[src/rtl/texture_select_ctrl_if.sv]
// Texture change request channel: valid/ready handshake carrying a 2-bit texture index.
interface texture_select_ctrl_if;
    logic       req_valid;
    logic [1:0] req_texture;
    logic       req_ready;

    modport master (
        output req_valid,
        output req_texture,
        input  req_ready
    );

    modport slave (
        input  req_valid,
        input  req_texture,
        output req_ready
    );
endinterface

[src/rtl/texture_select_ctrl.sv]
// Tear-free texture select: request or auto-cycle changes are committed only at the start of vertical blanking.
// Optional feature macro TEXTURE_SEL_STEP_EN adds a 'step' strobe that requests the next texture.
module texture_select_ctrl #(
    parameter int H_ACTIVE    = 640,
    parameter int V_ACTIVE    = 480,
    parameter int AUTO_FRAMES = 60,
    parameter int DEFAULT_TEX = 0
) (
    input  logic                  vga_clk,
    input  logic                  reset,
    input  logic [9:0]            DrawX,
    input  logic [9:0]            DrawY,
    texture_select_ctrl_if.slave  req,
    input  logic                  auto_en,
`ifdef TEXTURE_SEL_STEP_EN
    input  logic                  step,
`endif
    output logic [1:0]            texture,
    output logic                  tex_changed,
    output logic                  frame_tick
);

    generate
        if (AUTO_FRAMES < 1 || AUTO_FRAMES > 1023 ||
            H_ACTIVE < 1 || H_ACTIVE > 1024 ||
            V_ACTIVE < 1 || V_ACTIVE > 1023) begin : g_bad_param
            $error("texture_select_ctrl: parameter out of range");
        end
    endgenerate

    localparam logic [1:0] DEF_TEX   = 2'(DEFAULT_TEX);
    localparam logic [9:0] AUTO_LAST = 10'(AUTO_FRAMES - 1);
    localparam logic [9:0] BLANK_Y   = 10'(V_ACTIVE);

    typedef enum logic {
        IDLE,
        PENDING
    } state_t;

    state_t     state;
    logic [1:0] pend;
    logic [9:0] frame_cnt;
    logic       cond;
    logic       cond_q;
    logic       fb;

    // A stalled DrawX would hold cond high for many cycles; only its first cycle is a boundary.
    assign cond = (DrawX == 10'd0) && (DrawY == BLANK_Y);
    assign fb   = cond && !cond_q;

`ifdef TEXTURE_SEL_STEP_EN
    logic step_q;
    logic step_edge;

    assign step_edge = step && !step_q;

    always_ff @(posedge vga_clk) begin
        if (reset) begin
            step_q <= 1'b0;
        end else begin
            step_q <= step;
        end
    end
`endif

    always_ff @(posedge vga_clk) begin
        if (reset) begin
            state         <= IDLE;
            texture       <= DEF_TEX;
            pend          <= 2'd0;
            frame_cnt     <= 10'd0;
            cond_q        <= 1'b0;
            req.req_ready <= 1'b1;
            tex_changed   <= 1'b0;
            frame_tick    <= 1'b0;
        end else begin
            cond_q      <= cond;
            frame_tick  <= fb;
            tex_changed <= 1'b0;

            if (!auto_en) begin
                frame_cnt <= 10'd0;
            end

            case (state)
                IDLE: begin
                    if (auto_en && fb) begin
                        if (frame_cnt == AUTO_LAST) begin
                            texture     <= texture + 2'd1;
                            tex_changed <= 1'b1;
                            frame_cnt   <= 10'd0;
                        end else begin
                            frame_cnt <= frame_cnt + 10'd1;
                        end
                    end

                    // A request taken on the fb cycle waits for the following boundary.
                    if (req.req_valid && req.req_ready) begin
                        pend          <= req.req_texture;
                        state         <= PENDING;
                        req.req_ready <= 1'b0;
                    end
`ifdef TEXTURE_SEL_STEP_EN
                    else if (step_edge) begin
                        pend          <= texture + 2'd1;
                        state         <= PENDING;
                        req.req_ready <= 1'b0;
                    end
`endif
                end

                PENDING: begin
                    if (fb) begin
                        texture       <= pend;
                        tex_changed   <= 1'b1;
                        frame_cnt     <= 10'd0;
                        state         <= IDLE;
                        req.req_ready <= 1'b1;
                    end
                end

                default: begin
                    state         <= IDLE;
                    req.req_ready <= 1'b1;
                end
            endcase
        end
    end

endmodule

[src/flat_wrapper.sv]
// flat-port wrapper written by rule: the top's interface ports become plain ports
module texture_select_ctrl_flat 
#(
    parameter int H_ACTIVE    = 640,
    parameter int V_ACTIVE    = 480,
    parameter int AUTO_FRAMES = 60,
    parameter int DEFAULT_TEX = 0
)
  (vga_clk, reset, DrawX, DrawY, auto_en, texture, tex_changed, frame_tick, req_req_valid, req_req_texture, req_req_ready);
  texture_select_ctrl_if req_i ();
  input  logic vga_clk;
  input  logic reset;
  input  logic [9:0] DrawX;
  input  logic [9:0] DrawY;
  input  logic auto_en;
  output logic [1:0] texture;
  output logic tex_changed;
  output logic frame_tick;
  input wire logic [$bits(req_i.req_valid)-1:0] req_req_valid;
  input wire logic [$bits(req_i.req_texture)-1:0] req_req_texture;
  output wire logic [$bits(req_i.req_ready)-1:0] req_req_ready;
  assign req_i.req_valid = req_req_valid;
  assign req_i.req_texture = req_req_texture;
  assign req_req_ready = req_i.req_ready;
  texture_select_ctrl #(.H_ACTIVE(H_ACTIVE), .V_ACTIVE(V_ACTIVE), .AUTO_FRAMES(AUTO_FRAMES), .DEFAULT_TEX(DEFAULT_TEX)) u_core (.vga_clk(vga_clk), .reset(reset), .DrawX(DrawX), .DrawY(DrawY), .req(req_i), .auto_en(auto_en), .texture(texture), .tex_changed(tex_changed), .frame_tick(frame_tick));
endmodule
[config.mk]
export PLATFORM = asap7
export DESIGN_NAME = texture_select_ctrl_flat
export DESIGN_NICKNAME = d
export VERILOG_FILES = /design/src/rtl/texture_select_ctrl_if.sv /design/src/rtl/texture_select_ctrl.sv /design/src/flat_wrapper.sv
export SDC_FILE = /design/constraint.sdc
export NUM_CORES = 1
export LEC_CHECK = 0
export ABC_CLOCK_PERIOD_IN_PS = 480
export BUFFER_PORTS_ARGS = -buffer_cell BUFx2_ASAP7_75t_R
export CAP_MARGIN = 20
export CORE_MARGIN = 2
export CORE_UTILIZATION = 57
export CORNER = TC
export CTS_CLUSTER_DIAMETER = 20
export DETAILED_ROUTE_END_ITERATION = 12
export HOLD_SLACK_MARGIN = 15.0
export PLACE_DENSITY = 0.95
export SLEW_MARGIN = 20
export SYNTH_ARGS = -nofsm -noshare
export SYNTH_HDL_FRONTEND = slang
export SYNTH_SLANG_ARGS = --single-unit
[constraint.sdc]
# times in ps, capacitances in fF
create_clock -name vga_clk -period 480 [get_ports vga_clk]
set_input_delay 96 -clock vga_clk [delete_from_list [all_inputs] [get_ports vga_clk]]
set_output_delay 96 -clock vga_clk [all_outputs]
set_load 5 [all_outputs]
; After elaboration in Yosys (flattened, before gate mapping)
; Cells that the tools add are included.
; W data, S select, Z words.
[totals]
register_bits = 19
input_bits = 26
out_inout_bits = 5
[classes]
n_addsub = 2
eq_ne = 6
muxes = 19
n_bitwise = 1
reduce_logical = 9
[ops]
columns = op, n
row1 = $mux W10, 4
row2 = $pmux W10 S2, 1
row3 = $add A10 B1 Y10 const B, 1
row4 = $eq A10 B6 Y1 const B, 1
row5 = $eq A10 B9 Y1 const B, 1
row6 = $logic_not A10 Y1, 1
row7 = $mux W1, 7
row8 = $mux W2, 3
row9 = $ne A2 B1 Y1 const B, 3
row10 = $pmux W1 S2, 3
row11 = $logic_and A1 B1 Y1, 4
row12 = $pmux W2 S2, 1
row13 = $reduce_and A2 Y1, 2
row14 = $reduce_and A3 Y1, 1
row15 = $add A2 B1 Y2 const B, 1
row16 = $ne A2 B2 Y1 const B, 1
row17 = $logic_not A1 Y1, 1
row18 = $not A1 Y1, 1

; Logic depth before layout (Yosys ltp)
; Gate-level depths: netlist (run 1).
[logic_depth]
word_depth = 6
ltp_mapped = 6
ltp_nobuf = 5

; Least setup slack after synthesis (run 1)
; OpenSTA, ideal clock, no wires.
[synth_timing]
path_type = input port to flip-flop
startpoint = input DrawY[9]
endpoint = register u_core.texture[0]
setup_ps = 6.8
t_arrival_ps = 317.3
slack_ps = 155.9
stages = 5
n_path_buf = 0
path_cell_list = OR4x1 > OR4x1 > OR5x1 > OR4x1 > OA211x2
[synth_via]
elab_chain_len = 6
word_cells_on_any_way = 7
cone_classes = 3 x eq/ne / 4 x reduce/logical
[synth_rtl]
columns = element, line_no
row1 = "start, declared", flat_wrapper.sv:14  ; input logic [9:0] DrawY;
row2 = $eq A10 B9 Y1 (*), texture_select_ctrl.sv:48  ; assign cond = (DrawX == 10'd0) && (DrawY == BLANK_Y);
row3 = $logic_and A1 B1 Y1 (*), texture_select_ctrl.sv:48
row4 = $logic_and A1 B1 Y1 (*), texture_select_ctrl.sv:49  ; assign fb = cond && !cond_q;
row5 = $logic_and A1 B1 Y1, texture_select_ctrl.sv:87  ; if (auto_en && fb) begin
row6 = $ne A2 B1 Y1 (no source line), n/a
row7 = $reduce_and A3 Y1 (no source line) (*), n/a
row8 = "end signal, assigned", texture_select_ctrl.sv:89  ; texture <= texture + 2'd1;
row9 = "end signal, assigned", texture_select_ctrl.sv:114  ; texture <= pend;
row10 = "end, declared", texture_select_ctrl.sv:18  ; output logic [1:0] texture,
; Every way passes the cells marked *; elsewhere a longest branch is shown, timed or not.
; A chain may end at the register's enable or synchronous reset.

; Final worst setup path (run 1)
[layout_timing]
startpoint = input DrawY[9]
endpoint = register u_core.frame_cnt[4]
[layout_via]
elab_chain_len = 6
word_cells_on_any_way = 7
cone_classes = 1 x eq/ne / 3 x mux / 3 x reduce/logical
[layout_rtl]
columns = element, line_no
row1 = $eq A10 B9 Y1 (*), texture_select_ctrl.sv:48
row2 = $logic_and A1 B1 Y1 (*), texture_select_ctrl.sv:48
row3 = $logic_and A1 B1 Y1 (*), texture_select_ctrl.sv:49
row4 = $logic_and A1 B1 Y1, texture_select_ctrl.sv:87
row5 = $mux W10, texture_select_ctrl.sv:87
row6 = $pmux W10 S2 (*), texture_select_ctrl.sv:85  ; case (state)
row7 = "end signal, assigned", texture_select_ctrl.sv:93  ; frame_cnt <= frame_cnt + 10'd1;
row8 = "end, declared", texture_select_ctrl.sv:42  ; logic [9:0] frame_cnt;
; Marks and branches as above.

==> impl_results.md, run 1 <==
* Worst path cell trace: BUFx2 > OR4x1 > OR4x1 > OR5x1 > OA211x2 > OA211x2
* Sw power at 22.35 uW
* Drt wl/cell at 1.776 um
* CTS buffer count at 3
* Yosys top cell area share at around a third
* DRT antenna net count at 0
* Sw frac at 21.77%
* Fillers at 130
* Logic pwr share at just over 10%
* Core Area at 25.19 um^2
* Via count at 1264
* Mean Syn Cell Area at 0.1220 um^2
* R2R Path End: u_core.texture[0]
* Core Util, Final at 76.97%
* Area of the mapped netlist at 15.73 um^2
* Hold Path Depth at 2
* Max_slew headroom at 73.09%
* Final period util at 68.56%
* CP top delay family: simple AND/OR/NAND/NOR gates
* Pwr Density at 5292 mW/mm^2
* Routability cong. at 0.5305
* Port buffer count at 30
* #FFs+latches synth at 19
* Worst Path Buf+Inv at 1
* First-pass GRT wire length at 569 um
* HP Class: in2reg
* Root Buffer: BUFx2
* Post-CTS setup buffer count at 0
* VDD IR-drop max at 3.828 mV
* Bufs on Longest Clock Path at 2
* Fmax at 3.039 GHz
* Vias in the first global route at between 1000 and 1500
* CP required at 528 ps
* Post-DP HPWL at 288.4 um
* Syn Nets at 155
* CTS tree: built
* Largest net degree at the start of global routing at 13
* # diodes at 0
* Sink Count at 19
* RSZ-0062 raised after global routing: no
* Crit Path Class: in2reg
* Post-CTS Resized at 0
* Crit path max fanout at 11
* Hold_sp: reset
* Syn Inst Count at 129
* Worst clock skew at 5.116 ps
* Slew Limit Fails at 0
* Area leader, netlist: DFFHQNx1
* P_leak at 17.26 nW
* P_int at 80.26 uW
* Area grow syn2layout at 23.26%
* Max Cap Viol at 0
* Flop pwr share at 47.8%
* Gr usage total at 5.025%
* Status: complete, no violations
* Drt pass-1 iters at 4
* Fraction of registers with async set/reset at 0%
* Worst path slowest cell: OR5x1
* Reg clk slew, reported paths at 37 ps
* Hold Vio Cnt, Final at 0
* Final min period at 329.1 ps
* Final setup vio count at 0
* Setup crit end kind: flip-flop
* Row count at 18
* Worst-Margin Slew at 86.12 ps
* Top_reg_cell synth: DFFHQNx1
* Nets@finish at between 150 and 200
* Path depth of the worst reg2reg path at 5
* Crit-path max cell delay at ~83 ps
* CTS H-tree lvls at 1
* Sum Neg Setup Slack at 0 ps
* Yosys warns at 1
* Crit path DAT at 377 ps
* Die Area at between 80 and 90 um^2
* Seq/Total Area, Yosys at 35.22%
* Synth cell types at 24
* Top post-synthesis cells by area: DFFHQNx1, OA211x2, OA21x2
* Clock network fraction of total power at 41.9%
* Ports at 31
* CTS Hold Bufs at 0
* Iter 0 DRT Violations at 30
* Final wirelength at 348 um
* Most frequent cells after synthesis: DFFHQNx1, INVx1, OA211x2, OA21x2
* Worst R2R Start: u_core.frame_cnt[0]
* WHS Endpoint: u_core.state
* Share of cells above drive strength 1 at 45.00%
* Die height at about 9.3 um
* Die width at 9.253 um
* R2r setup slk at 207 ps
* Crit start category: primary input
* GR Overflow Total at 0
* DRC at 0
* Later-pin clock latency in the skew report at 49 ps
* Vias per cell at 6.449
* Initial Util at about 62%
==> power groups by stage <==
stage	Combinational, mW	Clock [mW]	Sequential (mW)
detailed placement	0.0105	0	0.0512
floorplan	0.00662	0	0.0504
CTS	0.0105	0.0429	0.0491
global route	0.0109	0.0446	0.0491
global placement	0.0102	0	0.0511
finish	0.0106	0.0430	0.0491
==> flip-flops by register name, indices dropped and copies added, names as in the netlist <==
name and cells:
u_core.cond_q 1, u_core.state 1, u_core.frame_cnt 10, u_core.req.req_ready 1
u_core.pend 2, u_core.frame_tick 1, u_core.tex_changed 1, u_core.texture 2
==> worst max-delay path by stage <==
stage | to | from | slack (ps) | cells past startpoint
after floorplan | u_core.texture[0] | DrawY[9] | 156 | 5
after global placement | u_core.frame_cnt[4] | DrawY[9] | 102 | 6
after detailed placement | u_core.frame_cnt[4] | DrawY[9] | 98 | 6
after CTS | u_core.frame_cnt[4] | DrawY[9] | 153 | 6
after global routing | u_core.frame_cnt[4] | DrawY[9] | 152 | 6
final | u_core.frame_cnt[4] | DrawY[9] | 151 | 6
==> metrics by stage <==
step | hold slack [ps] | cells | power, mW | cell area [um^2] | setup WS (ps)
2_1_floorplan | 65.80 | 129 | 0.05701 | 15.73 | 155.9
3_3_place_gp | 69.21 | 192 | 0.06135 | 18.74 | 101.8
3_5_place_dp | 70.55 | 192 | 0.06163 | 18.74 | 97.97
4_1_cts | 54.59 | 196 | 0.1025 | 19.39 | 152.7
5_1_grt | 52.19 | 196 | 0.1046 | 19.39 | 152.5
6_report | 55.26 | 196 | 0.1026 | 19.39 | 150.9
==> area by class of cell <==
cell class                 count  area [um^2]  share of cell area, %
clock buffer                   4       0.6561                  3.383
inverter                      19       0.8311                  4.286
multi-input combinational     88        9.127                  47.07
sequential                    19        5.540                  28.57
tap                           36        1.050                  5.414
timing repair buffer          30        2.187                  11.28
==> routing by layer <==
metal / GRT usage, % / vias to the layer above / routed length (um)
M1: - / 521 / -
M3: 10.48 / 92 / 171
M6: 0 / 0 / 0
M4: 4.609 / 14 / 56
M2: 8.344 / 637 / 112
M5: 1.131 / 0 / 7
M7: 0 / - / 0
==> layout by cell type (no fill, tap or decap) <==
cell type / instances
NOR2x1: 5
OA21x2: 10
OR4x2: 1
OA211x2: 11
XOR2x2: 1
AND4x1: 1
OR3x1: 5
AND3x2: 1
DFFHQNx1: 19
INVx1: 19
AOI21x1: 2
OAI21x1: 4
OR5x1: 4
AND2x2: 8
OR4x1: 8
AOI211x1: 2
NAND2x1: 6
AND5x1: 1
OR2x2: 6
AO21x1: 1
BUFx2: 33
BUFx24: 1
AND3x1: 8
NOR3x1: 3
==> cell families after synthesis <==
| logic type | after synthesis | synth area share (%) |
|---|---|---|
| XOR/XNOR | 1 | 1.019 |
| flip-flops | 19 | 35.22 |
| AO/OA/AOI/OAI | 30 | 21.87 |
| AND/OR/NAND/NOR | 57 | 35.13 |
| buffers and inverters | 22 | 6.766 |
Note: power is estimated with default switching activity, not from simulation.
==> inputs of run 2 (changes only) <==
--- a/config.mk
+++ b/config.mk
@@ -5,16 +5,16 @@
 export SDC_FILE = /design/constraint.sdc
 export NUM_CORES = 1
 export LEC_CHECK = 0
-export ABC_CLOCK_PERIOD_IN_PS = 480
+export ABC_CLOCK_PERIOD_IN_PS = 310
 export BUFFER_PORTS_ARGS = -buffer_cell BUFx2_ASAP7_75t_R
 export CAP_MARGIN = 20
 export CORE_MARGIN = 2
-export CORE_UTILIZATION = 57
+export CORE_UTILIZATION = 53
 export CORNER = TC
 export CTS_CLUSTER_DIAMETER = 20
 export DETAILED_ROUTE_END_ITERATION = 12
 export HOLD_SLACK_MARGIN = 15.0
-export PLACE_DENSITY = 0.95
+export PLACE_DENSITY = 0.9
 export SLEW_MARGIN = 20
 export SYNTH_ARGS = -nofsm -noshare
 export SYNTH_HDL_FRONTEND = slang
==> constraint.sdc (replaced) <==
# times in ps, capacitances in fF
create_clock -name vga_clk -period 310 [get_ports vga_clk]
set_input_delay 62 -clock vga_clk [delete_from_list [all_inputs] [get_ports vga_clk]]
set_output_delay 62 -clock vga_clk [all_outputs]
set_load 5 [all_outputs]
==> impl_results.md, run 2 (synthesized netlist as in run 1, its figures left out) <==
* Status: complete, no violations
* Most frequent cells in the layout: BUFx2, INVx1, DFFHQNx1
* Post-Place Cells at 196 (+2.1%)
* DRT antenna net count at 0 (unchanged)
* CTS H-tree lvls at 1 (unchanged)
* Reg clk slew, reported paths at 36 ps (about the same)
* RSZ-0062 raised after global routing: no
* Path depth of the worst reg2reg path at 5 (unchanged)
* R2r setup slk at 44 ps (-164 ps)
* CP required at 355 ps (-173 ps)
* Slew Limit Fails at 0 (unchanged)
* Drt wl/cell at 1.640 um (-7.6%)
* Crit start category: flip-flop
* HP Class: in2reg
* Crit Path Class: reg2reg
* Final period util at 85.86%
* Share of cells above drive strength 1 at 45.68% (+0.68 points)
* Largest reg by FF count: u_core.frame_cnt
* Worst R2R Start: u_core.frame_cnt[0]
* Vias per cell at 6.350 (-1.5%)
* Max_slew headroom at 73.44% (+0.35 points)
* CTS Hold Bufs at 0 (unchanged)
* WL M3 at 147 um (-14%)
* Max Cap Viol at 0 (unchanged)
* Worst-Margin Slew at 85.00 ps (-1.115 ps)
* # diodes at 0 (unchanged)
* Post-DP HPWL at 279.4 um (-3.1%)
* Core Area at 27.43 um^2 (+8.9%)
* Worst clock skew at 5.044 ps (-0.07169 ps)
* Iter 0 DRT Violations at 23 (-23%)
* Final hold slack at 22.26 ps (-33.00 ps)
* Die height at 9.448 um (+2.1%)
* DRC at 0 (unchanged)
* Later-pin clock latency in the skew report at 48 ps (about the same)
* Core Util, Final at 70.92% (-6.0 points)
* Bufs on Longest Clock Path at 2 (unchanged)
* Ports at 31 (unchanged)
* CTS tree: built
* Final wirelength at 328 um (-5.7%)
* Sink Count at 19 (unchanged)
* Via count at 1270 (+0.47%)
* Nets@finish at 189 (+1.1%)
* Final cell count without fillers at 200 (+2.0%)
* Die width at 9.448 um (+2.1%)
* M4 wire len at 42 um (-25%)
* Hold Path Depth at 2 (unchanged)
* Post-CTS setup buffer count at 0 (unchanged)
* Setup crit end kind: flip-flop
* Fmax at approximately 3.8 GHz
* R2R Path End: u_core.frame_cnt[4]
* Port buffer count at 30 (unchanged)
* Wl on M2 at 120 um (+7.1%)
* Pwr Density at 7149 mW/mm^2 (+35%)
* Pre-CTS WS at -5.401 ps (-103.4 ps)
* Root Buffer: BUFx2
* Crit path max fanout at 5 (-6)
* Hold Vio Cnt, Final at 0 (unchanged)
* Drt pass-1 iters at 2 (-2)
* Final setup vio count at 0 (unchanged)
* Vias in the first global route at 1251 (-2.0%)
* Largest register FFs at 10 (unchanged)
* Most common library cell in the layout ignoring fill and taps: BUFx2
* Row count at 19 (+1)
* First-pass GRT wire length at 536 um (-5.8%)
* Gr usage total at 4.527% (-0.50 points)
* WHS Endpoint: u_core.state
* GR Overflow Total at 0 (unchanged)
* Initial Util at 57.36% (-5.1 points)
* CTS buffer count at 3 (unchanged)
* Area grow syn2layout at 23.63%
* Post-CTS Resized at 0 (unchanged)
* Hold_sp: reset
* VDD IR-drop max at 4.772 mV (+25%)
* Final worst slack at 43.84 ps (-107.1 ps)
* Final min period at around 270 ps
* Largest net degree at the start of global routing at 13 (unchanged)
* Die Area at 89.26 um^2 (+4.3%)
* Routability cong. at 0.5274 (-0.58%)
* Crit path DAT at 311 ps (-66 ps)
* Regs by FF count: u_core.frame_cnt: 10 flops, u_core.pend: 2 flops, u_core.texture: 2 flops
* P_leak at 17.45 nW (+1.1%)
==> run 2: final cells by class <==
type / count / area (um^2)
repair buffers: 32 / 2.420
flip-flops and latches: 19 / 5.540
well taps: 38 / 1.108
clock buffers: 4 / 0.4228
inverters: 19 / 0.8311
fillers: 115 / 7.975
multi-input cells: 88 / 9.127
==> run 2: power by group <==
group          internal [mW]  switching (mW)  leakage [nW]
Clock                 0.0235          0.0233         0.512
Sequential            0.0737         0.00224          4.18
Combinational        0.00875         0.00752          12.8
Total                  0.106          0.0330          17.5
==> run 2: worst max path at each step <==
stage | cells after the start | end | slack [ps] | start
after floorplan | 5 | u_core.texture[0] | 20 | DrawY[9]
after global placement | 6 | u_core.texture[0] | -3 | DrawY[9]
after detailed placement | 6 | u_core.texture[0] | -5 | DrawY[9]
after CTS | 5 | u_core.frame_cnt[4] | 45 | u_core.frame_cnt[0]
after global routing | 5 | u_core.frame_cnt[4] | 37 | u_core.frame_cnt[0]
final | 5 | u_core.frame_cnt[4] | 44 | u_core.frame_cnt[0]
==> run 2: metal layers <==
metal  vias to the layer above  GRT usage [%]  share of wire, %
M6                           0              0                 0
M1                         525              -                 -
M5                           0          2.401               5.2
M4                          13          2.690                13
M7                           -              0                 0
M3                          70          8.546                45
M2                         662          8.621                37
==> run 2: through the flow <==
step	instance area [um^2]	total power [mW]	setup TNS (ps)
2_1_floorplan	15.73	0.08827	0
3_3_place_gp	19.03	0.09512	-3.418
3_5_place_dp	19.03	0.09545	-5.618
4_1_cts	19.45	0.1391	0
5_1_grt	19.45	0.1426	0
6_report	19.45	0.1390	0
==> run 2: critical path, cell delays in order, from the launching register on <==
cell      delay (ps)
DFFHQNx1          69
OR2x2             35
OR5x1             55
OA21x2            29
OA211x2           36
OA211x2           40
